## config.mk

```make
export PLATFORM = asap7
export DESIGN_NAME = ps2_kb_rx
export DESIGN_NICKNAME = d
export VERILOG_FILES = /design/src/rtl/ps2_kb_rx.sv
export SDC_FILE = /design/constraint.sdc
export NUM_CORES = 1
export LEC_CHECK = 0
export ABC_AREA = 0
export BUFFER_PORTS_ARGS = -buffer_cell BUFx2_ASAP7_75t_R
export CAP_MARGIN = 20
export CORE_MARGIN = 1
export CORE_UTILIZATION = 40
export CORNER = TC
export CTS_CLUSTER_SIZE = 12
export DETAILED_ROUTE_END_ITERATION = 6
export PLACE_DENSITY_LB_ADDON = 0.1
export SLEW_MARGIN = 20
export SYNTH_ARGS = -nofsm -noshare
export SYNTH_HDL_FRONTEND = slang
export SYNTH_SLANG_ARGS = --single-unit
```

## constraint.sdc

```tcl
# times in ps, capacitances in fF
create_clock -name clk -period 545 [get_ports clk]
set_input_delay 136.25 -clock clk [delete_from_list [all_inputs] [get_ports clk]]
set_output_delay 136.25 -clock clk [all_outputs]
set_load 0.5 [all_outputs]
```

## src/rtl/ps2_kb_rx.sv

```systemverilog
// ps2_kb_rx: PS/2 keyboard receiver with keymap decode, held-key bitmap and event FIFO.
// Define PS2_KB_EXT_EN to treat E0 as an extended-code prefix whose following code is swallowed.
module ps2_kb_rx #(
  parameter int NUM_KEYS = 16,
  parameter logic [8*NUM_KEYS-1:0] KEYMAP = 128'h2A2B2D251A21231B1C241D15261E1622,
  parameter int FIFO_DEPTH = 4,
  parameter int TIMEOUT_CYCLES = 16384,
  localparam int KW = $clog2(NUM_KEYS + 1)
) (
  input  logic                clk,
  input  logic                rst,
  input  logic                ps2_clk,
  input  logic                ps2_data,
  output logic [NUM_KEYS-1:0] input_keys,
  output logic [KW-1:0]       newest_key_down,
  input  logic                clear_newest_key_down,
  output logic                ev_valid,
  output logic [KW:0]         ev_data,
  input  logic                ev_ready,
  output logic                frame_error,
  output logic                ev_overflow
);
  localparam int WW = $clog2(TIMEOUT_CYCLES + 1);
  localparam int AW = $clog2(FIFO_DEPTH);
  typedef enum logic [1:0] {IDLE, DATA, PARITY, STOP} state_e;
  state_e state_q, state_d;
  logic [2:0] ck_q;
  logic [1:0] dt_q;
  logic [2:0] bc_q, bc_d;
  logic [7:0] sh_q, sh_d;
  logic par_q, par_d;
  logic [WW-1:0] wd_q;
  logic fall, bit_w, timeout, byte_ok, bad;
  logic hit, is_f0, is_e0, skip, act, held, make_new, brk, push_req;
  logic [KW-1:0] idx;
  logic [NUM_KEYS-1:0] oh, keys_q, keys_d;
  logic rel_q, rel_d;
  logic [KW-1:0] newest_q;
  logic [KW:0] mem_q [FIFO_DEPTH];
  logic [AW-1:0] wp_q, rp_q;
  logic [AW:0] fc_q;
  logic pop, push, full, ferr_q, ovf_q;
  assign fall = ck_q[2] & ~ck_q[1];
  assign bit_w = dt_q[1];
  assign timeout = (state_q != IDLE) && !fall && (wd_q == WW'(TIMEOUT_CYCLES - 2));
  always_comb begin
    state_d = state_q;
    bc_d = bc_q;
    sh_d = sh_q;
    par_d = par_q;
    byte_ok = 1'b0;
    bad = 1'b0;
    if (timeout) state_d = IDLE;
    else if (fall)
      case (state_q)
        IDLE: begin
          state_d = bit_w ? IDLE : DATA;
          bc_d = '0;
        end
        DATA: begin
          sh_d = {bit_w, sh_q[7:1]};
          bc_d = bc_q + 3'd1;
          state_d = (bc_q == 3'd7) ? PARITY : DATA;
        end
        PARITY: begin
          par_d = ^{sh_q, bit_w};
          state_d = STOP;
        end
        default: begin
          state_d = IDLE;
          byte_ok = bit_w & par_q;
          bad = ~(bit_w & par_q);
        end
      endcase
  end
  always_comb begin
    hit = 1'b0;
    idx = '0;
    for (int i = NUM_KEYS - 1; i >= 0; i--)
      if (KEYMAP[8*i +: 8] == sh_q) begin
        hit = 1'b1;
        idx = KW'(i);
      end
  end
  assign is_f0 = sh_q == 8'hF0;
`ifdef PS2_KB_EXT_EN
  logic ext_q, ext_d;
  assign is_e0 = sh_q == 8'hE0;
  assign skip = ext_q;
  assign ext_d = (bad | timeout) ? 1'b0 : (byte_ok && !is_f0) ? is_e0 : ext_q;
  always_ff @(posedge clk or posedge rst)
    if (rst) ext_q <= 1'b0;
    else ext_q <= ext_d;
`else
  assign is_e0 = 1'b0;
  assign skip = 1'b0;
`endif
  assign oh = hit ? (NUM_KEYS'(1) << idx) : '0;
  assign held = |(keys_q & oh);
  assign act = byte_ok && !is_f0 && !is_e0 && hit && !skip;
  assign make_new = act && !rel_q && !held;
  assign brk = act && rel_q && held;
  assign push_req = make_new | brk;
  assign keys_d = make_new ? (keys_q | oh) : brk ? (keys_q & ~oh) : keys_q;
  assign rel_d = (bad | timeout) ? 1'b0 : byte_ok ? (is_f0 | (is_e0 & rel_q)) : rel_q;
  // Full FIFO still accepts a push when the head leaves in the same cycle.
  assign full = fc_q == (AW + 1)'(FIFO_DEPTH);
  assign pop = ev_valid && ev_ready;
  assign push = push_req && (!full || pop);
  always_ff @(posedge clk or posedge rst)
    if (rst) begin
      ck_q <= '1;
      dt_q <= '1;
      state_q <= IDLE;
      bc_q <= '0;
      sh_q <= '0;
      par_q <= 1'b0;
      wd_q <= '0;
      keys_q <= '0;
      rel_q <= 1'b0;
      newest_q <= KW'(NUM_KEYS);
      wp_q <= '0;
      rp_q <= '0;
      fc_q <= '0;
      ferr_q <= 1'b0;
      ovf_q <= 1'b0;
    end else begin
      ck_q <= {ck_q[1:0], ps2_clk};
      dt_q <= {dt_q[0], ps2_data};
      state_q <= state_d;
      bc_q <= bc_d;
      sh_q <= sh_d;
      par_q <= par_d;
      wd_q <= (fall || state_q == IDLE) ? '0 : wd_q + WW'(1);
      keys_q <= keys_d;
      rel_q <= rel_d;
      newest_q <= make_new ? idx : clear_newest_key_down ? KW'(NUM_KEYS) : newest_q;
      wp_q <= push ? wp_q + AW'(1) : wp_q;
      rp_q <= pop ? rp_q + AW'(1) : rp_q;
      fc_q <= fc_q + (AW + 1)'(push) - (AW + 1)'(pop);
      ferr_q <= bad | timeout;
      ovf_q <= ovf_q | (push_req & ~push);
    end
  always_ff @(posedge clk or posedge rst)
    if (rst) for (int i = 0; i < FIFO_DEPTH; i++) mem_q[i] <= '0;
    else if (push) mem_q[wp_q] <= {brk, idx};
  assign input_keys = keys_q;
  assign newest_key_down = newest_q;
  assign ev_valid = fc_q != '0;
  assign ev_data = mem_q[rp_q];
  assign frame_error = ferr_q;
  assign ev_overflow = ovf_q;
endmodule

```

======== Yosys cells after proc, flatten, opt, wreduce, memory -nomap -nowiden ========
Cells that the tools add are included.
word-level totals
  word-level logic and storage cells ...... 157
  bits of input ports ..................... 6
  register bits ........................... 89
operators by class
  reduce and logical (&&, ||, !) cells .... 32
  shifts and indexed selects .............. 1
  muxes and demuxes ....................... 58
  bitwise logic cells ..................... 16
  add/subtract/negate cells ............... 6
  order comparisons ....................... 3
  equal/unequal tests ..................... 22
operators by type and width
  cell                                               number
  two-way mux 5 bit                                  17
  == test 6 x 8 -> 1 bit (first input constant)      9
  == test 5 x 8 -> 1 bit (first input constant)      7
  two-way mux 16 bit                                 3
  AND 16 bit                                         2
  two-way mux 1 bit                                  25
  bitwise mux 24 bit                                 1
  two-way mux 6 bit                                  3
  inverter 16 bit                                    1
  bitwise OR 16 bit                                  1
  OR reduction 16 bit                                1
  left shift 1 x 5 -> 16 bit (first input constant)  1
  adder 15 x 1 -> 15 bit (second input constant)     1
  == test 15 x 14 -> 1 bit (second input constant)   1
  two-way mux 15 bit                                 1
  binary-select mux 6 bit (select 2 bit)             1
  demux 6 bit (select 2 bit)                         1
  nonzero test 2 bit                                 6
  logical AND 1 bit                                  11
  AND reduction 3 bit                                3
  XOR reduction 9 bit                                1
  == test 8 bit (second input constant)              1
  == test 3 bit (second input constant)              2
  >= comparator 3 bit (second input constant)        2
  other kinds (20)                                   36

======== Logic depth before layout (Yosys ltp) ========
Gate-level depths: netlist (run 1).
  word-level depth ........................ 28
  mapped depth ............................ 13

======== Worst setup path before layout (run 1) ========
No wires, ideal clock.
  path kind ............................... reg-to-reg
  from .................................... register sh_q[4]
  to ...................................... register fc_q[2]
  path buffers ............................ 1
  arrival ................................. 467.9 ps
  clock period less this slack ............ 486.7 ps
  required time ........................... 526.1 ps
  cell stages (with the launch flop) ...... 13
  setup slack ............................. 58.3 ps
  path through ............................ DFFASRHQNx1 -> INVx1 -> AND3x1 -> BUFx6f -> AO21x1 -> AND5x1 -> OA211x2 -> AND3x1 -> XNOR2x2 -> OR2x2 -> FAx1 -> XNOR2x2 -> XNOR2x2
between the ends
  cells in the longest elaborated chain, start to end .. 27
  elaborated cells on any way between the ends .. 65
  those cells by class .................... add/sub (2); eq/ne (17); shift (1); mux (33); bitwise (2); reduce/logical (10)
ends and longest elaborated chain
  what                             RTL line  RTL
  from (decl)                      30        logic [7:0] sh_q, sh_d;
  from (signal assigned)           116       sh_q <= '0;
  from (signal assigned)           132       sh_q <= sh_d;
  == test 6 x 8 -> 1 bit           80        if (KEYMAP[8*i +: 8] == sh_q) begin
  two-way mux 4 bit                80
  two-way mux 5 bit (15 in a row)  80
  left shift 1 x 5 -> 16 bit       98        assign oh = hit ? (NUM_KEYS'(1) << idx) : '0;
  two-way mux 16 bit               98
  AND 16 bit                       99        assign held = |(keys_q & oh);
  OR reduction 16 bit              99
  zero test 1 bit                  101       assign make_new = act && !rel_q && !held;
  logical AND 1 bit                101
  bitwise OR 1 bit (*)             103       assign push_req = make_new | brk;
  logical AND 1 bit (*)            109       assign push = push_req && (!full || pop);
  adder 3 x 1 -> 3 bit (*)         140       fc_q <= fc_q + (AW + 1)'(push) - (AW + 1)'(pop);
  subtractor 3 x 1 -> 3 bit (*)    140
  to (signal assigned)             140
  to (decl)                        41        logic [AW:0] fc_q;
Mark *: on every way between the ends. The rest lies on a longest branch, timed or not.
A chain may end at the register's enable or synchronous reset.

======== Worst setup path in the final report (run 1) ========
  from .................................... register sh_q[2]
  to ...................................... register fc_q[2]
The elaborated chain is that of the path after synthesis.

==> results of run 1 <==
==> metrics by stage <==
stage	utilization (%)	hold WS, ps	area, um^2	instances
after detailed placement	44.90	48.36	82.48	736
after floorplan	-	46.63	78.34	617
after global routing	45.94	47.88	84.40	752
final	45.94	46.73	84.40	752
after CTS	45.94	47.40	84.40	752
after global placement	44.90	47.12	82.48	736
==> worst register-to-register path, stage delays in order (launching register included) <==
cell and delay [ps]:
DFFASRHQNx1_ASAP7_75t_R 86, INVx1_ASAP7_75t_R 51, OR4x1_ASAP7_75t_R 50, NOR3x1_ASAP7_75t_R 26, OR5x1_ASAP7_75t_R 54, OR4x2_ASAP7_75t_R 50, AND3x1_ASAP7_75t_R 23, XNOR2x2_ASAP7_75t_R 31
OR2x2_ASAP7_75t_R 25, FAx1_ASAP7_75t_R 23, XNOR2x2_ASAP7_75t_R 41, XNOR2x2_ASAP7_75t_R 28
==> placed cells by master (no fill, tap or decap), types with 8 or more instances in the layout <==
master / instances
XNOR2x2_ASAP7_75t_R: 15
DFFASRHQNx1_ASAP7_75t_R: 85
BUFx4_ASAP7_75t_R: 9
NOR2x1_ASAP7_75t_R: 17
AND2x2_ASAP7_75t_R: 19
AND3x1_ASAP7_75t_R: 31
OR5x1_ASAP7_75t_R: 8
OR4x1_ASAP7_75t_R: 14
OA21x2_ASAP7_75t_R: 26
NAND2x1_ASAP7_75t_R: 40
BUFx2_ASAP7_75t_R: 35
OR3x1_ASAP7_75t_R: 32
BUFx3_ASAP7_75t_R: 11
TIEHIx1_ASAP7_75t_R: 85
OR2x2_ASAP7_75t_R: 21
AOI21x1_ASAP7_75t_R: 27
INVx1_ASAP7_75t_R: 61
AO21x1_ASAP7_75t_R: 44
OA211x2_ASAP7_75t_R: 9
AND4x1_ASAP7_75t_R: 8
AOI211x1_ASAP7_75t_R: 9
==> state kept, by name, summed over array words and instances, names as in the netlist <==
register	count
par_q	1
ev_overflow	1
sh_q	8
frame_error	1
input_keys	16
wd_q	15
bc_q	3
dt_q	2
ck_q	3
mem_q	20
wp_q	2
fc_q	3
rp_q	2
newest_key_down	5
rel_q	1
state_q	2
==> metal layers <==
metal	GRT usage [%]	vias up	share of wire, %
M2	18.01	3055	41
M4	1.578	40	4.6
M3	16.18	179	52
M7	0	-	0
M6	0	0	0
M5	2.243	0	2.6
M1	-	1988	-
==> cells by family after synthesis <==
| logic type | share of synthesized area (%) |
|---|---|
| other cells | 0.1172 |
| xor+xnor | 3.652 |
| simple gates | 25.74 |
| flops | 43.16 |
| buf+inv | 6.639 |
| fa+ha+maj | 0.2734 |
| compound gates | 20.43 |
==> layout make-up <==
class	instances	area, um^2
clock buffers	12	1.371
multi-input cells	358	37.40
flip-flops and latches	85	32.22
repair buffers	45	3.441
clock inverters	4	0.5540
fillers	998	99.30
tie cells	86	3.762
inverters	62	2.741
well taps	100	2.916
==> final timing paths <==
check / from / endpoint / slack (ps) / cells past startpoint
setup / recovery: sh_q[2] / fc_q[2] / 41 / 11
hold / removal: ck_q[0] / ck_q[1] / 47 / 1
setup reg to reg: sh_q[2] / fc_q[2] / 41 / 11
hold reg to reg: ck_q[0] / ck_q[1] / 47 / 1
max in group asynchronous: rst / wp_q[1] / 299 / 3
min in group asynchronous: rst / newest_key_down[0] / 104 / 2
==> power breakdown <==
| part | leakage [uW] | switching, uW | internal [uW] | total (uW) |
|---|---|---|---|---|
| sequential | 0.0138 | 43.2 | 169 | 212 |
| combinational | 0.0453 | 114 | 123 | 237 |
| clock | 0.00209 | 66.1 | 49.0 | 115 |
| total | 0.0612 | 223 | 341 | 564 |
==> results.txt, run 1 <==
- After detailed routing, the number of remaining DRC violations is 0.
- Portion of synthesized cell area occupied by the leading cell type: 43.16%
* Count of boundary I/O pins: 36
- Number of pins exceeding their max-slew limit in the final report: 0
- CP Max Fanout: 10
* Mean instance size in the synthesized netlist: 0.1401 um^2
* Critical-path top delay cell: DFFASRHQNx1_ASAP7_75t_R
* Result of the run: finished clean
- Clock tree synthesis selected as its root buffer the cell BUFx4_ASAP7_75t_R.
* Slew at the pin closest to its max-slew limit: 198.5 ps
- For the worst setup path, the data required time is 594 ps.
- Nets: 654
* # port buffers: 34
- Post-route total power: 564.2 uW
* Antenna violation net count after detailed routing: 0
- The H-tree generated during clock tree synthesis spans 3 levels.
- Buffers inserted to repair hold after CTS numbered 0.
* DR WL M4: 72 um
* Top-count cell post-synth: DFFASRHQNx1_ASAP7_75t_R
* Most instantiated flip-flop cell in the synthesis netlist: DFFASRHQNx1_ASAP7_75t_R
- Setup TNS Final: 0 ps
* Most frequent cells after synthesis: DFFASRHQNx1_ASAP7_75t_R (85), INVx1_ASAP7_75t_R (62), AO21x1_ASAP7_75t_R (44), NAND2x1_ASAP7_75t_R (40), OR3x1_ASAP7_75t_R (32)
- Congestion Overflow GR: 0
- Gates resized, CTS repair: 0
* Diode count: 0
- Clock-pin slew reported for the worst setup and hold paths after clock tree synthesis: 27 ps
- Leak Pwr: 0.06118 uW
* Buffer levels on the longest clock path: 2
- Global-route total usage across every layer: 7.819%
- Achievable clock frequency: 1.983 GHz
- Together, buffers and inverters on the worst path number 1.
* Die area: 245.3 um^2
- Worst-skew pair later-pin latency: 67 ps
- STA classifies the critical path startpoint as a flop.
* Instance count of the mapped netlist: 533
- CP arrival: 554 ps
- Final wirelength: 1.556 mm
- Power density of the placed cells: 6684 mW/mm^2
* DRC violation total after the first TritonRoute iteration: 160
* TritonCTS Buffers: 9
* Series of cell instances along the critical path: INVx1 -> OR4x1 -> NOR3x1 -> OR5x1 -> OR4x2 -> AND3x1 -> XNOR2x2 -> OR2x2 -> FAx1 -> XNOR2x2 -> XNOR2x2
- Number of buffers added for setup after CTS: 0
- Synth Cell Area: 74.66 um^2
- Number of distinct library cells after synthesis: 42
- Slowest Stage Delay on Critical Path: 86 ps
* Number of endpoints with negative hold slack in the final report: 0
- Number of standard-cell rows in the floorplan: 50
* M2 Routed Length: 634 um
- STA classifies the critical path endpoint as a flop.
* M3 routed wirelength: 809 um
- Slew margin rel.: 37.96%
- Path type of the worst min-delay path: flop to flop
- Sequential cells were found to cover 43.16% of the synthesized design area.
- Vias: 5,262
* Pin count of the biggest net entering global routing: 62
- CORE AREA: 183.7 um^2
* Largest voltage drop on the vdd net: 2.039 mV
- Subtracting the final worst setup slack from the clock period gives 504.3 ps.
* Drt first pass iters: 4
- Setup Skew: 5.038 ps
- In the final layout, the share of cells above drive strength 1 is 25.31%.
- Dividing the final minimum period by the clock period gives 92.53%.
- The most numerous cell type found on the critical path is XNOR2x2_ASAP7_75t_R.
- WS Path Type: flop to flop
- Number of max-cap violations: 0
* RSZ-0062 raised after global routing: false
- The synthesized design spends more area on one cell type than any other, namely DFFASRHQNx1_ASAP7_75t_R.
- DP Worst Slack: 47.94 ps
* Number of vias per cell: 6.997
* Die Ht: 15.66 um
* Overall die width: 15.66 um
- After synthesis the netlist holds a flip-flop and latch count of 85.
- Effective utilization at floorplan: 40.64%
- Setup violations remaining at the end of the flow were counted as 0.
* TritonCTS clock tree: built
- In the synthesized netlist the async set-or-reset flop fraction comes to 100.0%.
* Via count of the first global-routing pass: 4,800
- Detailed placement ended at an HPWL of 1.178 mm.
* CP delay by family, top: simple AND/OR/NAND/NOR gates
- The area growth from synthesis to layout is 13.04%.
- Detailed-route wire length per cell: 2.069 um
* Number of warnings printed during yosys synthesis: 1
- Number of clock sinks seen by CTS: 85
- First-pass GRT wire length: 2.448 mm
* Final GP Congestion: 0.5571
- Synth top area cells: DFFASRHQNx1_ASAP7_75t_R (43%), AO21x1_ASAP7_75t_R (5.2%), NAND2x1_ASAP7_75t_R (4.7%)
- Final worst setup slack: 40.70 ps
No activity file was read; power rests on OpenSTA's default activity.
==> inputs of run 2 (changes only) <==
- CORE_UTILIZATION: 40 -> 25
==> run 2 against run 1 <==
  * Sequential share of layout area down 0.28 points
  * Critical path depth unchanged
  * Fmax shrank 0.98%
  * Sequential cell count stayed put
  * Wire length increased by 12%
  * Non-clock buffer count up 3
==> results.txt, run 2 (synthesized netlist as in run 1, its figures left out) <==
* Slowest Stage Delay on Critical Path: 88 ps
* Result of the run: finished clean
- Global-route total usage across every layer: 5.854%
- Number of pins exceeding their max-slew limit in the final report: 0
- Buffer levels on the longest clock path: 2
* Most frequent cells in the layout: DFFASRHQNx1_ASAP7_75t_R (85), TIEHIx1_ASAP7_75t_R (85), INVx1_ASAP7_75t_R (61), AO21x1_ASAP7_75t_R (44), NAND2x1_ASAP7_75t_R (40)
- Summing over every cut layer, the via total after detailed routing is 5,299.
- STA puts the critical path data required time at 595 ps.
- Wires add up to 1.749 mm.
* Clock-pin slew reported for the worst setup and hold paths after clock tree synthesis: 29 ps
* Setup Skew: 5.046 ps
- WS Path Type: flop to flop
* Effective utilization at floorplan: 25.48%
- RSZ-0062 raised after global routing: false
* Area taken by multi-input logic gates: 37.40 um^2
- Largest voltage drop on the vdd net: 1.339 mV
* Reg-to-reg critical path startpoint: sh_q[2]
- Setup violations remaining at the end of the flow were counted as 0.
* Worst reg-to-reg path cell count: 11
- The die covers 371.8 um^2.
- Setup TNS Final: 0 ps
- Post-route non-filler standard cell count: 780
- Cell Count Post-Placement: 765
* Number of vias per cell: 6.794
* Area growth from synthesis to final layout: 13.88%
- STA classifies the critical path startpoint as a flop.
- TritonCTS built the clock tree.
* Count of boundary I/O pins: 36
- The register with the most flip-flops in the layout has 20 of them.
- Power density of the placed cells: 6625 mW/mm^2
- From bottom edge to top edge, the die measures 19.28 um.
* Path type of the worst min-delay path: flop to flop
- Number of max-cap violations: 0
* Endpoint of the worst register-to-register path: fc_q[2]
* Register-to-register setup slack: 36 ps
* Most common cell on crit path: XNOR2x2_ASAP7_75t_R
- Series of cell instances along the critical path: INVx1 -> OR4x1 -> NOR3x1 -> OR5x1 -> OR4x2 -> AND3x1 -> XNOR2x2 -> OR2x2 -> FAx1 -> XNOR2x2 -> XNOR2x2
* Via count of the first global-routing pass: 4,846
* CP Max Fanout: 10
- Congestion Overflow GR: 0
- Tracing the worst setup path back leads to its startpoint at sh_q[2].
* Number of clock sinks seen by CTS: 85
- Critical-path top delay cell: DFFASRHQNx1_ASAP7_75t_R
* Clock root buffer: BUFx4_ASAP7_75t_R
- The count of final hold-check violations is 0.
- TritonCTS created 9 clock buffers.
- Gates resized, CTS repair: 0
* Number of buffers added for setup after CTS: 0
- Slew margin rel.: 36.53%
- CORE AREA: 293.0 um^2
* Slew at the pin closest to its max-slew limit: 203.1 ps
- After detailed routing, the number of remaining DRC violations is 0.
- Endpoint kind of the worst setup timing path: flop
- CP arrival: 559 ps
* Share of post-route cells with drive strength above 1: 25.54%
* Number of standard-cell rows in the floorplan: 63
- Nets: 657
* CTS HTree Levels: 3
- After legalization and detailed placement, the total HPWL measured 1.316 mm.
- Across the whole layout, storage elements account for 32.22 um^2.
- Clock period minus final worst setup slack: 509.3 ps
- Achievable clock frequency: 1.964 GHz
* First-pass GRT wire length: 2.699 mm
- Final GP Congestion: 0.5355
- In this run the horizontal extent of the chip is 19.28 um.
* Worst-skew pair later-pin latency: 66 ps
- Hold-fix buffers, CTS: 0
- In this run the tool buffered the top-level ports with 34 buffer cells.
- Worst hold slack: 45.11 ps
- Diode count: 0
* Layout filler cell count: 1,409
- Pin count of the biggest net entering global routing: 60
* Drt first pass iters: 4
- In this run, the number of DRC markers left after iteration 0 of detailed routing was 139.
* Antenna violation net count after detailed routing: 0
* Fin crit share: 93.45%
- Leak Pwr: 0.06137 uW
* Largest Register: mem_q
* Detailed-route wire length per cell: 2.242 um
* Last element of the critical path: fc_q[2]
run 2: power by group:
part | total, uW | internal (uW) | switching (uW)
combinational | 243 | 125 | 118
clock | 110 | 40.7 | 68.9
sequential | 211 | 169 | 42.2
run 2: per-stage QoR:
| stage | worst slack [ps] | instance area [um^2] | power [uW] | util (%) |
|---|---|---|---|---|
| 2_1_floorplan | 58.26 | 78.34 | 427.7 | - |
| 3_3_place_gp | 52.42 | 83.50 | 459.4 | 28.50 |
| 3_5_place_dp | 44.09 | 83.50 | 459.8 | 28.50 |
| 4_1_cts | 37.51 | 85.03 | 570.1 | 29.02 |
| 5_1_grt | 24.09 | 85.03 | 590.2 | 29.02 |
| 6_report | 35.71 | 85.03 | 563.4 | 29.02 |
run 2: worst min-delay path by stage:
stage	start	end	slack (ps)	depth (start not counted)
6_report	ck_q[0]	ck_q[1]	45	1
5_1_grt	dt_q[0]	dt_q[1]	46	1
4_1_cts	ck_q[0]	ck_q[1]	44	1
3_5_place_dp	ck_q[0]	ck_q[1]	47	1
3_3_place_gp	ck_q[0]	ck_q[1]	47	1
2_1_floorplan	ck_q[0]	ck_q[1]	47	1
run 2: per-layer routing:
metal / track usage, % / up-vias / wire, um
M4: 1.075 / 33 / 67
M1: - / 1993 / -
M6: 0 / 0 / 0
M5: 1.379 / 0 / 32
M3: 11.95 / 179 / 877
M7: 0 / - / 0
M2: 14.05 / 3094 / 772
run 2: area by class of cell:
| cell class | count | area share (%) |
|---|---|---|
| Multi-Input combinational cell | 358 | 43.98 |
| Sequential cell | 85 | 37.89 |
| Tie cell | 86 | 4.424 |
| Timing Repair Buffer | 48 | 4.355 |
| Tap cell | 126 | 4.321 |
| Inverter | 62 | 3.224 |
| Clock buffer | 10 | 1.286 |
| Clock inverter | 5 | 0.5144 |
run 2: worst max-delay path: cells and delay by family (launching register included):
kind / cells / cell delay (ps)
xor gates and xnor gates: 3 / 99
buffers and inverters: 1 / 51
adders and majority gates: 1 / 23
and+or+nand+nor: 6 / 229
DFF: 1 / 88
==> inputs of run 3 (changes only) <==
- CORE_ASPECT_RATIO: default -> 1.1
- PLACE_DENSITY_LB_ADDON: 0.1 -> default
==> run 3 against run 2 <==
  * Combinational power barely moved
  * Clock skew decreased by 0.15 ps
  * Die area is essentially flat
  * Count of clock-buffer cells in the layout increased by 4
  * Wire length is 12% lower
  * Sequential share of layout area shrank 0.16 points
  * Fmax is 3.0% higher
  * Power is 1.3% higher
  * Register-to-register slack improved by 15 ps
  * Critical endpoint unchanged
  * Largest power group unchanged
  * Highest routed layer unchanged
==> results.txt, run 3 (synthesized netlist as in run 1, its figures left out) <==
- The repair_antennas step left the layout with diodes totalling 0.
- Die area: 371.9 um^2
- Drt first pass iters: 4
- Vias: 5,160
* Sequential Area: 32.22 um^2
- DP Worst Slack: 57.56 ps
* Die Ht: 20.13 um
* Critical-path top delay cell: DFFASRHQNx1_ASAP7_75t_R
- Slowest Stage Delay on Critical Path: 88 ps
- The HPWL after detailed placement is 1.194 mm.
- Net switching fraction of the power: 38.62%
- Cell Count Post-Placement: 770
- Cells with a size suffix above 1 make up 25.54% of the layout.
- First-pass GRT wire length: 2.419 mm
- The later pin in the worst-skew pair is clocked with a latency of 65 ps.
* TritonCTS Buffers: 9
- Largest Register: mem_q
* Congestion Overflow GR: 0
* RSZ-0062 raised after global routing: false
- Flip-flop count of the largest register, all copies and words added: 20
* Setup Skew: 4.891 ps
- In this run, post-CTS repair resized a total of 0 instances.
- The count of final hold-check violations came to 0.
* WS Path Type: flop to flop
- CTS built an H-tree with a depth of 3.
* Number of pins exceeding their max-slew limit in the final report: 0
* Clock period minus final worst setup slack: 494.5 ps
* Share of total power in sequential cells: 36.7%
* CP arrival: 544 ps
* Most common cell on crit path: XNOR2x2_ASAP7_75t_R
- CP delay by family, top: simple AND/OR/NAND/NOR gates
* Number of buffers added for setup after CTS: 0
* Nets: 656
- TritonCTS clock tree: built
- Post-Place Cell Area: 83.59 um^2
- The critical path goes through NAND2x1 -> OR3x1 -> NOR3x1 -> OR5x1 -> OR4x2 -> AND3x1 -> XNOR2x2 -> OR2x2 -> FAx1 -> XNOR2x2 -> XNOR2x2.
- The worst setup path is launched from a flop.
- The longest clock path from root to sink contains 2 buffers.
- Worst Path Buf+Inv: 0
* Share of total power in the clock network: 20.6%
- Final GP Congestion: 0.5538
- Leak Pwr: 0.06164 uW
- Final wirelength: 1.547 mm
* Slew margin rel.: 36.55%
- The finished cells cover 85.40 um^2.
- Cell internal power was estimated by the tool at 350.3 uW.
- Effective utilization at floorplan: 25.52%
* Antenna violation net count after detailed routing: 0
- WP data required: 594 ps
* Number of clock sinks seen by CTS: 85
- Path type of the worst min-delay path: flop to flop
* Via count of the first global-routing pass: 4,565
- Fin crit share: 90.74%
- Per report_power, the combinational group accounts for 42.6% of the total.
- Number of vias per cell: 6.565
- Entering global routing, the biggest net connects 62 pins.
- Number of max-cap violations: 0
- Detailed-route wire length per cell: 1.968 um
- Global-route total usage across every layer: 5.067%
- Result of the run: finished clean
- Power dissipated by switching net loads: 220.4 uW
- Count of boundary I/O pins: 36
- Final worst setup slack: 50.46 ps
- The total area inside the core boundary comes to 292.5 um^2.
- The cell sitting at the root of the clock tree is a BUFx4_ASAP7_75t_R.
- Hold-fix buffers, CTS: 0
* Overall die width: 18.48 um
- Row generation in the floorplan step produced 66 rows.
* Setup TNS Final: 0 ps
- CP Max Fanout: 9
- STA classifies the critical path endpoint as a flop.
- Summing all multi-input logic gate instances after layout gives 37.40 um^2.
- VDD sags by at most 3.212 mV.
- Clock-pin slew was measured on the worst setup and hold paths at 24 ps.
- Excluding fillers, the count of instances in the completed layout stands at 786.
- Setup violations remaining at the end of the flow were counted as 0.
* Number of DRC violations after detailed routing: 0
- DRC violation total after the first TritonRoute iteration: 73
- For the pin with the worst max-slew slack, the measured transition is 203.0 ps.
* Power density of the placed cells: 6684 mW/mm^2
- Counting the fill cells in the layout gives 1,380.
* Area growth from synthesis to final layout: 14.37%
- # port buffers: 34
- Based on the critical path, the design can be clocked at up to 2.022 GHz.
* Most frequent cells in the layout: DFFASRHQNx1_ASAP7_75t_R (85), TIEHIx1_ASAP7_75t_R (85), INVx1_ASAP7_75t_R (61), AO21x1_ASAP7_75t_R (44), NAND2x1_ASAP7_75t_R (40)
==> run 3: changes by cell type in the layout (fill, tap and decap cells not counted), sizes merged <==
cell,delta
BUF,+3
INV,-3
==> run 3: path summary, 6_finish.rpt <==
check | from | depth (start not counted) | slack [ps] | end
setup / recovery | sh_q[6] | 11 | 50 | fc_q[2]
hold / removal | dt_q[0] | 1 | 46 | dt_q[1]
setup reg to reg | sh_q[6] | 11 | 50 | fc_q[2]
hold reg to reg | dt_q[0] | 1 | 46 | dt_q[1]
max in group asynchronous | rst | 3 | 316 | input_keys[4]
min in group asynchronous | rst | 2 | 105 | wd_q[7]
==> run 3: power by group through the flow <==
stage	combinational, uW	sequential [uW]	clock (uW)
after global placement	243	214	0
final	243	210	118
after floorplan	227	201	0
after CTS	244	210	121
after global routing	256	213	127
after detailed placement	243	214	0
==> run 3: cell type report <==
class,count,area share (%)
Clock buffer,14,1.929
Clock inverter,2,0.1878
Inverter,62,3.210
Multi-Input combinational cell,358,43.79
Sequential cell,85,37.73
Tap cell,132,4.507
Tie cell,86,4.405
Timing Repair Buffer,47,4.234
==> run 3: through the flow <==
| stage | total power [uW] | hold slack, ps | utilization (%) |
|---|---|---|---|
| finish | 570.8 | 45.79 | 29.19 |
| global route | 595.6 | 46.60 | 29.19 |
| CTS | 575.3 | 45.96 | 29.19 |
| detailed placement | 457.6 | 47.00 | 28.57 |
| global placement | 456.7 | 47.02 | 28.57 |
| floorplan | 427.7 | 46.63 | - |
==> run 3: metal layers <==
metal  vias to the layer above  track usage, %  wire length (um)
M1                        1992               -                 -
M2                        2933           11.71               624
M3                         205           10.60               809
M5                           0          0.6446                17
M7                           -               0                 0
M6                           0               0                 0
M4                          30           1.590                96
